File: src/rtl/flappy_pkg.sv
// Shared Flappy Bird constants: screen geometry, bird position, game FSM encoding.
// Pure definitions; no timing.
// Imported by every game block so geometry stays consistent across them.
package flappy_pkg;

   localparam int SCREEN_W = 640;
   localparam int SCREEN_H = 480;
   localparam int PIPE_W   = 52;
   localparam int BIRD_X   = 160;

   // Parked slots sit mid-screen vertically so the renderer never sees a wild value.
   localparam logic [9:0] GAP_RESET = 10'(SCREEN_H / 2);

   // Game FSM encoding, kept as plain constants for older tools.
   localparam logic [1:0] ST_IDLE   = 2'd0;
   localparam logic [1:0] ST_RUN    = 2'd1;
   localparam logic [1:0] ST_FROZEN = 2'd2;

   // Map a 9-bit random value onto 0..range; values above range wrap back down.
   function automatic logic [9:0] fold_gap(input logic [8:0] v, input int range);
      int vi;
      vi = int'(v);
      if (vi > range) begin
         vi = vi - range - 1;
      end
      return 10'(vi);
   endfunction

endpackage

File: src/rtl/pipe_scheduler_if.sv
// Pipe scheduler bus: frame/game control in, per-slot pipe state and scoring out.
// Purely wiring; all outputs behind it are registered in the scheduler.
// No backpressure: controls are pulses/levels, outputs are continuously valid.
interface pipe_scheduler_if #(
   parameter int NUM_PIPES = 3
);
   logic                     frame_tick;
   logic                     start;
   logic                     freeze;
   logic [NUM_PIPES*10-1:0]  pipe_x;
   logic [NUM_PIPES*10-1:0]  gap_y;
   logic [NUM_PIPES-1:0]     pipe_active;
   logic                     score_pulse;
   logic [9:0]               score;

   // Game controller / renderer side.
   modport master (
      output frame_tick, start, freeze,
      input  pipe_x, gap_y, pipe_active, score_pulse, score
   );

   // Scheduler side.
   modport slave (
      input  frame_tick, start, freeze,
      output pipe_x, gap_y, pipe_active, score_pulse, score
   );
endinterface

File: src/rtl/lfsr16.sv
// 16-bit Fibonacci LFSR (taps 16,14,13,11), free-running random source.
// Advances every clock; q is the registered state.
// No flow control; never reaches zero from a non-zero seed.
module lfsr16 #(
   parameter logic [15:0] SEED = 16'hACE1
) (
   input  logic        clk,
   input  logic        reset,
   output logic [15:0] q
);

   // Shift left, feeding back the XOR of the tap bits.
   always_ff @(posedge clk or posedge reset) begin
      if (reset) begin
         q <= SEED;
      end else begin
         q <= {q[14:0], q[15] ^ q[13] ^ q[12] ^ q[10]};
      end
   end

endmodule

File: src/rtl/pipe_scheduler.sv
// Spawns, scrolls, retires and scores Flappy Bird pipes in a fixed pool of slots.
// Latency: a frame_tick at cycle N is reflected on all outputs at cycle N+1.
// No backpressure: when every slot is busy the spawn is deferred and retried each tick.
module pipe_scheduler
   import flappy_pkg::*;
#(
   parameter int NUM_PIPES  = 3,
   parameter int SCREEN_W   = flappy_pkg::SCREEN_W,
   parameter int PIPE_W     = flappy_pkg::PIPE_W,
   parameter int SPEED      = 2,
   parameter int SPAWN_DIST = 220,
   parameter int GAP_MIN    = 80,
   parameter int GAP_RANGE  = 320,
   parameter int BIRD_X     = flappy_pkg::BIRD_X
) (
   input  logic            clk,
   input  logic            reset,
   pipe_scheduler_if.slave bus
);

   localparam int         CNT_W   = $clog2(SPAWN_DIST + SPEED + 1);
   localparam logic [9:0] X_SPAWN = 10'(SCREEN_W - 1);

   logic [1:0]           state_q;
   logic [CNT_W-1:0]     spawn_cnt;
   logic [CNT_W-1:0]     cnt_inc;
   logic                 spawn_due;
   logic                 tick_en;
   logic [9:0]           score_q;
   logic                 pulse_q;
   logic [15:0]          lfsr_q;
   logic [6:0]           lfsr_unused;
   logic [9:0]           gap_new;
   logic [NUM_PIPES-1:0] act_vec;
   logic [NUM_PIPES-1:0] spawn_oh;
   logic                 any_free;
   logic [NUM_PIPES-1:0] scored_w;
   logic [10:0]          n_scored;
   logic [10:0]          score_sum;
   logic [9:0]           score_next;

   lfsr16 #(.SEED(16'hACE1)) u_lfsr (
      .clk   (clk),
      .reset (reset),
      .q     (lfsr_q)
   );

   // Only the low 9 bits feed the gap; the rest are kept for other consumers of the generator.
   assign lfsr_unused = lfsr_q[15:9];
   assign gap_new     = 10'(GAP_MIN) + fold_gap(lfsr_q[8:0], GAP_RANGE);

   // start always wins, so a tick arriving with it is dropped rather than half-applied.
   assign tick_en   = (state_q == ST_RUN) && bus.frame_tick && !bus.start;
   assign cnt_inc   = spawn_cnt + CNT_W'(SPEED);
   assign spawn_due = cnt_inc >= CNT_W'(SPAWN_DIST);

   // Lowest-index free slot, judged on pre-tick occupancy (isolate lowest zero bit).
   assign spawn_oh = ~act_vec & (act_vec + NUM_PIPES'(1));
   assign any_free = |spawn_oh;

   for (genvar i = 0; i < NUM_PIPES; i++) begin : g_slot
      logic [9:0]  x_r;
      logic [9:0]  g_r;
      logic        act_r;
      logic        retire;
      logic [9:0]  moved_x;
      logic [10:0] old_edge;
      logic [10:0] new_edge;

      assign retire   = act_r && (x_r < 10'(SPEED));
      assign moved_x  = x_r - 10'(SPEED);
      assign old_edge = 11'(x_r) + 11'(PIPE_W);
      assign new_edge = 11'(moved_x) + 11'(PIPE_W);
      // The trailing edge crosses the bird line exactly once per pipe.
      assign scored_w[i] = act_r && !retire && (old_edge >= 11'(BIRD_X)) && (new_edge < 11'(BIRD_X));

      // Slot state: scroll/retire a live pipe, or take a new one when picked for spawn.
      always_ff @(posedge clk or posedge reset) begin
         if (reset) begin
            x_r   <= X_SPAWN;
            g_r   <= GAP_RESET;
            act_r <= 1'b0;
         end else if (bus.start) begin
            x_r   <= X_SPAWN;
            g_r   <= GAP_RESET;
            act_r <= 1'b0;
         end else if (tick_en) begin
            if (act_r) begin
               if (retire) begin
                  act_r <= 1'b0;
                  x_r   <= X_SPAWN;
               end else begin
                  x_r <= moved_x;
               end
            end else if (spawn_oh[i] && spawn_due) begin
               act_r <= 1'b1;
               x_r   <= X_SPAWN;
               g_r   <= gap_new;
            end
         end
      end

      assign act_vec[i]            = act_r;
      assign bus.pipe_x[10*i +: 10] = x_r;
      assign bus.gap_y[10*i +: 10]  = g_r;
   end

   // Count scoring slots this tick and saturate the running score.
   always_comb begin
      n_scored = '0;
      for (int i = 0; i < NUM_PIPES; i++) begin
         n_scored = n_scored + 11'(scored_w[i]);
      end
      score_sum  = 11'(score_q) + n_scored;
      score_next = (score_sum > 11'd1023) ? 10'd1023 : score_sum[9:0];
   end

   // Game FSM, spawn distance counter and score.
   always_ff @(posedge clk or posedge reset) begin
      if (reset) begin
         state_q   <= ST_IDLE;
         spawn_cnt <= CNT_W'(SPAWN_DIST);
         score_q   <= '0;
         pulse_q   <= 1'b0;
      end else begin
         pulse_q <= 1'b0;
         if (bus.start) begin
            state_q   <= ST_RUN;
            spawn_cnt <= CNT_W'(SPAWN_DIST);
            score_q   <= '0;
         end else begin
            case (state_q)
               ST_RUN: begin
                  if (tick_en) begin
                     score_q <= score_next;
                     pulse_q <= |scored_w;
                     if (spawn_due) begin
                        spawn_cnt <= any_free ? '0 : CNT_W'(SPAWN_DIST);
                     end else begin
                        spawn_cnt <= cnt_inc;
                     end
                  end
                  if (bus.freeze) begin
                     state_q <= ST_FROZEN;
                  end
               end
               ST_FROZEN: begin
                  if (!bus.freeze) begin
                     state_q <= ST_RUN;
                  end
               end
               ST_IDLE: begin
                  state_q <= ST_IDLE;
               end
               default: begin
                  state_q <= ST_IDLE;
               end
            endcase
         end
      end
   end

   assign bus.pipe_active = act_vec;
   assign bus.score       = score_q;
   assign bus.score_pulse = pulse_q;

endmodule
File: src/flat_wrapper.sv
// flat-port wrapper written by rule: the top's interface ports become plain ports
module pipe_scheduler_flat import flappy_pkg::*;
#(
   parameter int NUM_PIPES  = 3,
   parameter int SCREEN_W   = flappy_pkg::SCREEN_W,
   parameter int PIPE_W     = flappy_pkg::PIPE_W,
   parameter int SPEED      = 2,
   parameter int SPAWN_DIST = 220,
   parameter int GAP_MIN    = 80,
   parameter int GAP_RANGE  = 320,
   parameter int BIRD_X     = flappy_pkg::BIRD_X
)
  (clk, reset, bus_frame_tick, bus_start, bus_freeze, bus_pipe_x, bus_gap_y, bus_pipe_active, bus_score_pulse, bus_score);
  pipe_scheduler_if #(.NUM_PIPES(NUM_PIPES)) bus_i ();
  input  logic clk;
  input  logic reset;
  input wire logic [$bits(bus_i.frame_tick)-1:0] bus_frame_tick;
  input wire logic [$bits(bus_i.start)-1:0] bus_start;
  input wire logic [$bits(bus_i.freeze)-1:0] bus_freeze;
  output wire logic [$bits(bus_i.pipe_x)-1:0] bus_pipe_x;
  output wire logic [$bits(bus_i.gap_y)-1:0] bus_gap_y;
  output wire logic [$bits(bus_i.pipe_active)-1:0] bus_pipe_active;
  output wire logic [$bits(bus_i.score_pulse)-1:0] bus_score_pulse;
  output wire logic [$bits(bus_i.score)-1:0] bus_score;
  assign bus_i.frame_tick = bus_frame_tick;
  assign bus_i.start = bus_start;
  assign bus_i.freeze = bus_freeze;
  assign bus_pipe_x = bus_i.pipe_x;
  assign bus_gap_y = bus_i.gap_y;
  assign bus_pipe_active = bus_i.pipe_active;
  assign bus_score_pulse = bus_i.score_pulse;
  assign bus_score = bus_i.score;
  pipe_scheduler #(.NUM_PIPES(NUM_PIPES), .SCREEN_W(SCREEN_W), .PIPE_W(PIPE_W), .SPEED(SPEED), .SPAWN_DIST(SPAWN_DIST), .GAP_MIN(GAP_MIN), .GAP_RANGE(GAP_RANGE), .BIRD_X(BIRD_X)) u_core (.clk(clk), .reset(reset), .bus(bus_i));
endmodule
File: config.mk
export PLATFORM = ihp-sg13g2
export DESIGN_NAME = pipe_scheduler_flat
export DESIGN_NICKNAME = d
export VERILOG_FILES = /design/src/rtl/flappy_pkg.sv /design/src/rtl/pipe_scheduler_if.sv /design/src/rtl/lfsr16.sv /design/src/rtl/pipe_scheduler.sv /design/src/flat_wrapper.sv
export SDC_FILE = /design/constraint.sdc
export NUM_CORES = 1
export LEC_CHECK = 0
export BUFFER_PORTS_ARGS = -buffer_cell sg13g2_buf_4
export CAP_MARGIN = 20
export CORE_AREA = 35 35 200 203
export CTS_CLUSTER_SIZE = 4
export DETAILED_ROUTE_END_ITERATION = 6
export DIE_AREA = 0 0 235 238
export SLEW_MARGIN = 20
export SYNTH_ARGS = -nofsm -noshare
export SYNTH_HDL_FRONTEND = slang
export SYNTH_SLANG_ARGS = --single-unit
export TNS_END_PERCENT = 1
File: constraint.sdc
create_clock -name clk -period 2 [get_ports clk]
set_clock_uncertainty 0.05 [all_clocks]
set_input_delay 0.2 -clock clk [delete_from_list [all_inputs] [get_ports clk]]
set_output_delay 0.2 -clock clk [all_outputs]
set_load 0.02 [all_outputs]
==> run_results.csv, run 1 <==
group,metric,value,unit
power_and_ir_drop,ir_drop,0.00718,V
final_layout,most-common-layout-cells,"dfrbpq_1, buf_4, nor2_1",
timing,fin_crit_sh,0.886,
route,ant_nets,0,
floorplan,die_h,238,µm
final_layout,antennaDiodeCount,0,
worst_setup_path,cp_num_buf_inv,2,
synth,synth_area_leaders,"dfrbpq_1, nor2_1, o21ai_1",
place,port_buffers,75,
power_and_ir_drop,power.density,429,nW/µm²
synth,synth_seq_cells,96,
clock_tree,cts_tree,"built",
job,drv_cap,0,
synth,seq_area_frac_synth,0.500,
power_and_ir_drop,power,4.81,mW
grt,grt_pass1_vias,4472,
timing,tns,0,ps
timing,drv_fanout,1,
grt,antenna_found_initial,0,
worst_setup_path,critPathLaunchType,"flop",
worst_hold_path,min_from,"bus_freeze",
route,first_pass_iters,4,
place,place_area,10500,µm²
power_and_ir_drop,p_leak,1040,nW
worst_setup_path,cp.required,2100,ps
timing,setup_violations,0,
worst_setup_path,cpLargestDelayFamily,"simple AND/OR/NAND/NOR gates",
route,wirelength,20.6,mm
worst_setup_path,cp-startpoint,"u_core.g_slot[2].x_r[8]",
route,dr.first_iter.drc_count,189,
grt,grt_pass1_wl,31.4,mm
route,drcViolationCount,0,
timing,slew_headroom,0.809,
final_layout,final_area,11200,µm²
clock_tree,cts_setup_buffers,0,
timing,max_freq,564,MHz
timing,rsz0062_at_grt,"no",
clock_tree,clock_latency,300,ps
place,routabilityCongestion,0.520,
status,violations,"fanout limit",
floorplan,die_x,235,µm
timing,drv_slew,0,
clock_tree,cts_hold_buf,0,
synth,syn_inst,605,
synth,syn_area,9400,µm²
worst_setup_path,cp_max_fo,8,
floorplan,ioPinCount,79,
synth,syn_avg_cell_area,15.5,µm²
worst_setup_path,cp-end-kind,"flop",
final_layout,syn2layout_area_growth,19.2,%
synth,synth_top_area_frac,0.500,
place,dp_hpwl,16.4,mm
clock_tree,clock_sinks,96,
final_layout,layout.nets,710,
worst_setup_path,worstPathArrival,1870,ps
floorplan,taps,0,
timing,fin_crit,1770,ps
worst_setup_path,path_cells,"nand2b_1, nor4_1, nand2_1, buf_1, nor4_1, or4_1, inv_1, a221oi_1",
final_layout,nFillCells,1647,
route,via_per_inst,6.44,
grt,overflow,0,
clock_tree,cts-root-buf,"buf_8",
worst_setup_path,crit_path_frequent_cell,"nor4_1",
route,wl_per_cell,29.3,µm
worst_setup_path,reg2reg_from,"u_core.g_slot[2].x_r[8]",
timing,finalHoldViolCount,0,
clock_tree,h-tree-depth,4,
grt,gr-usage-all-layers,0.0486,
worst_setup_path,critPathSlowestCell,"nor4_1",
worst_setup_path,cpPeakStageDelay,370,ps
clock_tree,numCtsBuffers,17,
floorplan,row_count,43,
synth,synth_area_leader_cell,"dfrbpq_1",
clock_tree,clkTransAtPathRegs,30,ps
synth,yosysWarnings,1,
route,vias,4526,
floorplan,start_util,0.351,
status,outcome,"finished, violations left",
floorplan,core,26800,µm²
floorplan,die_area,55900,µm²
timing,max_slew.worst_pin.slew,480,ps
grt,grt_max_degree,17,
final_layout,drive_gt1_frac,0.155,
final_layout,final_common_cell,"dfrbpq_1",
synth,synthDistinctLibCells,35,
worst_hold_path,min_path_type,"primary input to flop",
final_layout,fin_cells,703,
clock_tree,clockBufferDepth,2,
place,dp.cells,686,
final_layout,seqCellArea,4700,µm²
final_layout,multi_input_area,3950,µm²
worst_setup_path,path_class,"flop to flop",
final_layout,fin_util,0.419,
==> metal layers <==
| metal | part of all wire | vias to the layer above | wire length [µm] | global-route usage |
|---|---|---|---|---|
| Metal3 | 0.41 | 111 | 8520 | 0.0712 |
| Metal4 | 0.021 | 0 | 437 | 0 |
| Metal2 | 0.57 | 2112 | 11600 | 0.128 |
| Metal1 | - | 2303 | - | - |
| Metal5 | 0 | - | 0 | 0 |
==> stage by stage <==
| stage | setup slack, ps | hold slack, ps |
|---|---|---|
| final | 228 | 12.3 |
| after global routing | 68.3 | 4.56 |
| after global placement | 232 | 162 |
| after floorplan | 556 | 141 |
| after CTS | 132 | 3.85 |
| after detailed placement | 207 | 169 |
==> sequential cells by signal, summed over array words and instances, names as in the netlist <==
name / cells
u_core.g_slot.act_r: 3
u_core.g_slot.x_r: 30
u_core.u_lfsr.q: 16
u_core.spawn_cnt: 7
u_core.bus.score: 10
u_core.bus.score_pulse: 1
u_core.state_q: 2
u_core.g_slot.g_r: 27
==> synth_stat cells (all sizes together) <==
| library cell | n |
|---|---|
| o21ai | 53 |
| a21o | 12 |
| nand4 | 14 |
| xnor2 | 12 |
| nor2b | 14 |
| dfrbpq | 96 |
| nor4 | 13 |
| buf | 43 |
| a221oi | 4 |
| nand3b | 2 |
| or3 | 1 |
| nand2b | 13 |
| nand2 | 42 |
| nor3 | 27 |
| and4 | 4 |
| inv | 65 |
| xor2 | 3 |
| and3 | 1 |
| or2 | 3 |
| nor2 | 73 |
| a22oi | 8 |
| nand3 | 28 |
| or4 | 5 |
| a21oi | 38 |
| and2 | 13 |
| tielo | 1 |
| mux2 | 17 |
==> worst paths after layout <==
kind | end | slack [ps] | cells after the start
worst max-delay path | u_core.bus.score[0] | 230 | 8
worst min-delay path | u_core.state_q[1] | 10 | 3
worst max register to register | u_core.bus.score[0] | 230 | 8
worst min register to register | u_core.u_lfsr.q[11] | 170 | 0
max in group asynchronous | u_core.g_slot[2].x_r[8] | 1220 | 4
min in group asynchronous | u_core.g_slot[0].g_r[6] | 120 | 2
==> worst register-to-register path, stage by stage (launching register included) <==
cell and delay (ps):
dfrbpq_1 190, nand2b_1 120, nor4_1 370, nand2_1 220, buf_1 190, nor4_1 160
or4_1 170, inv_1 50, a221oi_1 130
==> layout make-up <==
| class | instances | share of cell area |
|---|---|---|
| sequential | 96 | 0.420 |
| timing repair buffer | 122 | 0.128 |
| inverter | 65 | 0.0317 |
| clock buffer | 17 | 0.0669 |
| multi-input combinational | 400 | 0.352 |
| tie | 3 | 0.00194 |
==> cell families after synthesis <==
family                 synth area share
AND/OR/NAND/NOR                   0.243
AO/OA/AOI/OAI                     0.120
buffers and inverters            0.0795
flip-flops                        0.500
multiplexers                     0.0328
XOR/XNOR                         0.0232
other                          0.000772
==> where the power goes <==
group          internal, mW  switching [mW]
clock                  1.20           0.567
combinational         0.134           0.220
sequential             2.65          0.0357
==> timing repair <==
item | 4_1_cts | 5_1_grt
resized for setup | 0 | 1
hold endpoints to repair | 0 | 0
setup endpoints to repair | 0 | 1
Note: power is estimated with default switching activity, not from simulation.
==> run 2: changes to the inputs <==
--- a/config.mk
+++ b/config.mk
@@ -11,6 +11,7 @@
 export CTS_CLUSTER_SIZE = 4
 export DETAILED_ROUTE_END_ITERATION = 6
 export DIE_AREA = 0 0 235 238
+export REMOVE_ABC_BUFFERS = 1
 export SLEW_MARGIN = 20
 export SYNTH_ARGS = -nofsm -noshare
 export SYNTH_HDL_FRONTEND = slang
==> run 2 against run 1 <==
  * The run still ends with fanout limit unresolved
  * Via count is essentially flat
  * Combinational power about the same
  * Sequential power hardly changed
  * Worst setup slack better by 42 ps
  * Wire length shrank 0.63%
  * Non-clock buffer count is the same
  * Largest cell class unchanged
==> run_results.csv, run 2 (synthesis results as in run 1) <==
group,metric,value,unit
status,outcome,"finished, violations left",
status,violations,"fanout limit",
floorplan,taps,0,
final_layout,final_area,11200,µm²
timing,max_slew.worst_pin.slew,516,ps
grt,grt_use_metal3,0.0770,
grt,grt_most_used_layer,"Metal2",
worst_setup_path,cpLargestDelayFamily,"simple AND/OR/NAND/NOR gates",
power_and_ir_drop,p_leak,1040,nW
final_layout,largest_registers,"u_core.g_slot.x_r (30), u_core.g_slot.g_r (27), u_core.u_lfsr.q (16)",
route,vias,4530,
final_layout,largest_register,"u_core.g_slot.x_r",
grt,antenna_found_initial,0,
timing,fin_crit_sh,0.865,
clock_tree,clkTransAtPathRegs,30,ps
place,port_buffers,75,
final_layout,antennaDiodeCount,0,
floorplan,ioPinCount,79,
worst_setup_path,rrSetupSlack,270,ps
route,wl_per_cell,29.1,µm
clock_tree,numCtsBuffers,17,
power_and_ir_drop,power,4.81,mW
floorplan,die_x,235,µm
clock_tree,cts-root-buf,"buf_8",
final_layout,drive_gt1_frac,0.155,
timing,slew_headroom,0.794,
worst_setup_path,crit_path_frequent_cell,"o21ai_1",
worst_hold_path,min_path_type,"flop to flop",
grt,gr-usage-all-layers,0.0479,
power_and_ir_drop,p_comb_frac,0.074,
worst_setup_path,critPathSlowestCell,"nor4_2",
timing,setup_violations,0,
route,ant_nets,0,
route,via_per_inst,6.44,
power_and_ir_drop,p_int,3.98,mW
final_layout,largest_reg_flops,30,
floorplan,core,26800,µm²
worst_setup_path,path_class,"flop to flop",
grt,grt_pass1_vias,4468,
timing,finalHoldViolCount,0,
place,dp_hpwl,16.3,mm
place,place_area,10400,µm²
final_layout,most-common-layout-cells,"dfrbpq_1, buf_4, nor2_1",
worst_setup_path,cp-end-kind,"flop",
grt,grt_pass1_wl,31.0,mm
clock_tree,h-tree-depth,4,
worst_setup_path,cp_max_fo,7,
timing,drv_fanout,1,
route,wirelength,20.5,mm
timing,fin_crit,1730,ps
final_layout,final_common_cell,"dfrbpq_1",
final_layout,syn2layout_area_growth,19.4,%
power_and_ir_drop,p_clk_frac,0.367,
final_layout,layout.nets,710,
route,dr.first_iter.drc_count,197,
clock_tree,clockBufferDepth,2,
worst_setup_path,path_cells,"nand2b_1, nor4_2, nor4_2, buf_1, o21ai_1, and2_1, buf_1, o21ai_1, o21ai_1",
worst_setup_path,cp_num_buf_inv,2,
worst_setup_path,critPathLaunchType,"flop",
timing,max_freq,578,MHz
clock_tree,clock_sinks,96,
clock_tree,clock_latency,300,ps
grt,use_metal4,0,
power_and_ir_drop,ir_drop,0.00348,V
timing,rsz0062_at_grt,"no",
power_and_ir_drop,power.density,429,nW/µm²
worst_setup_path,worstPathArrival,1840,ps
route,first_pass_iters,5,
floorplan,start_util,0.351,
route,drcViolationCount,0,
timing,timing.hold.ws,170,ps
grt,grt_max_degree,17,
place,routabilityCongestion,0.518,
timing,drv_slew,0,
grt,overflow,0,
power_and_ir_drop,power_frac_seq,0.559,
floorplan,row_count,43,
clock_tree,cts_setup_buffers,0,
power_and_ir_drop,power_switching,0.829,mW
job,drv_cap,0,
floorplan,die_h,238,µm
worst_setup_path,cpPeakStageDelay,250,ps
clock_tree,cts_tree,"built",
power_and_ir_drop,switching_share,0.172,
grt,metal2_usage,0.118,
worst_setup_path,cp.required,2110,ps
floorplan,die_area,55900,µm²
==> run 2: cell types whose count changed in the layout (fill, tap and decap cells not counted) <==
cell / before / now
buf_2: 0 / 1
nor4_1: 9 / 8
inv_1: 64 / 65
nor4_2: 4 / 5
inv_2: 1 / 0
nor3_2: 3 / 2
nor3_1: 24 / 25
buf_1: 47 / 45
dlygate4sd3_1: 0 / 1
==> run 2: layout make-up <==
cell class / instances / area [µm²]
fillers: 1628 / 15500
flip-flops and latches: 96 / 4700
multi-input cells: 400 / 3950
repair buffers: 122 / 1440
clock buffers: 17 / 749
inverters: 65 / 354
tie cells: 3 / 21.8
==> run 2: path summary, 6_finish.rpt <==
check | to | startpoint | depth (start not counted)
max | u_core.g_slot[0].x_r[2] | u_core.spawn_cnt[1] | 9
min | u_core.u_lfsr.q[11] | u_core.u_lfsr.q[10] | 0
max reg2reg | u_core.g_slot[0].x_r[2] | u_core.spawn_cnt[1] | 9
min reg2reg | u_core.u_lfsr.q[11] | u_core.u_lfsr.q[10] | 0
max in group asynchronous | u_core.g_slot[1].x_r[5] | reset | 4
min in group asynchronous | u_core.g_slot[2].x_r[2] | reset | 3
==> run 2: worst reg2reg max path, stage by stage, from the launching register on <==
cell and delay, ps:
dfrbpq_1 200, nand2b_1 160, nor4_2 250, nor4_2 130, buf_1 140, o21ai_1 120, and2_1 190, buf_1 200
o21ai_1 110, o21ai_1 50
==> run 2: what timing repair did <==
| action | 4_1_cts | 5_1_grt |
|---|---|---|
| hold buffers | 1 | 0 |
| setup endpoints to repair | 0 | 2 |
| hold endpoints to repair | 1 | 0 |
| resized for setup | 0 | 1 |
==> run 2: per-stage QoR <==
| stage | setup WS (ps) | utilization | cells | setup TNS (ps) |
|---|---|---|---|---|
| global placement | 239 | 0.390 | 685 | 0 |
| CTS | 197 | 0.419 | 703 | 0 |
| finish | 270 | 0.419 | 703 | 0 |
| global route | 111 | 0.419 | 703 | 0 |
| detailed placement | 180 | 0.390 | 685 | 0 |
| floorplan | -113 | - | 564 | -10830 |
==> run 2: routing by layer <==
| layer | wire (µm) | share of wire |
|---|---|---|
| Metal5 | 19 | 0.00093 |
| Metal3 | 8950 | 0.44 |
| Metal2 | 10900 | 0.53 |
| Metal4 | 588 | 0.029 |
==> run 2: power groups by stage <==
stage	Sequential, mW	Combinational (mW)	Clock [mW]
floorplan	2.73	0.193	0
global route	2.69	0.390	1.86
finish	2.69	0.357	1.77
CTS	2.69	0.360	1.79
global placement	2.71	0.347	0
detailed placement	2.71	0.356	0
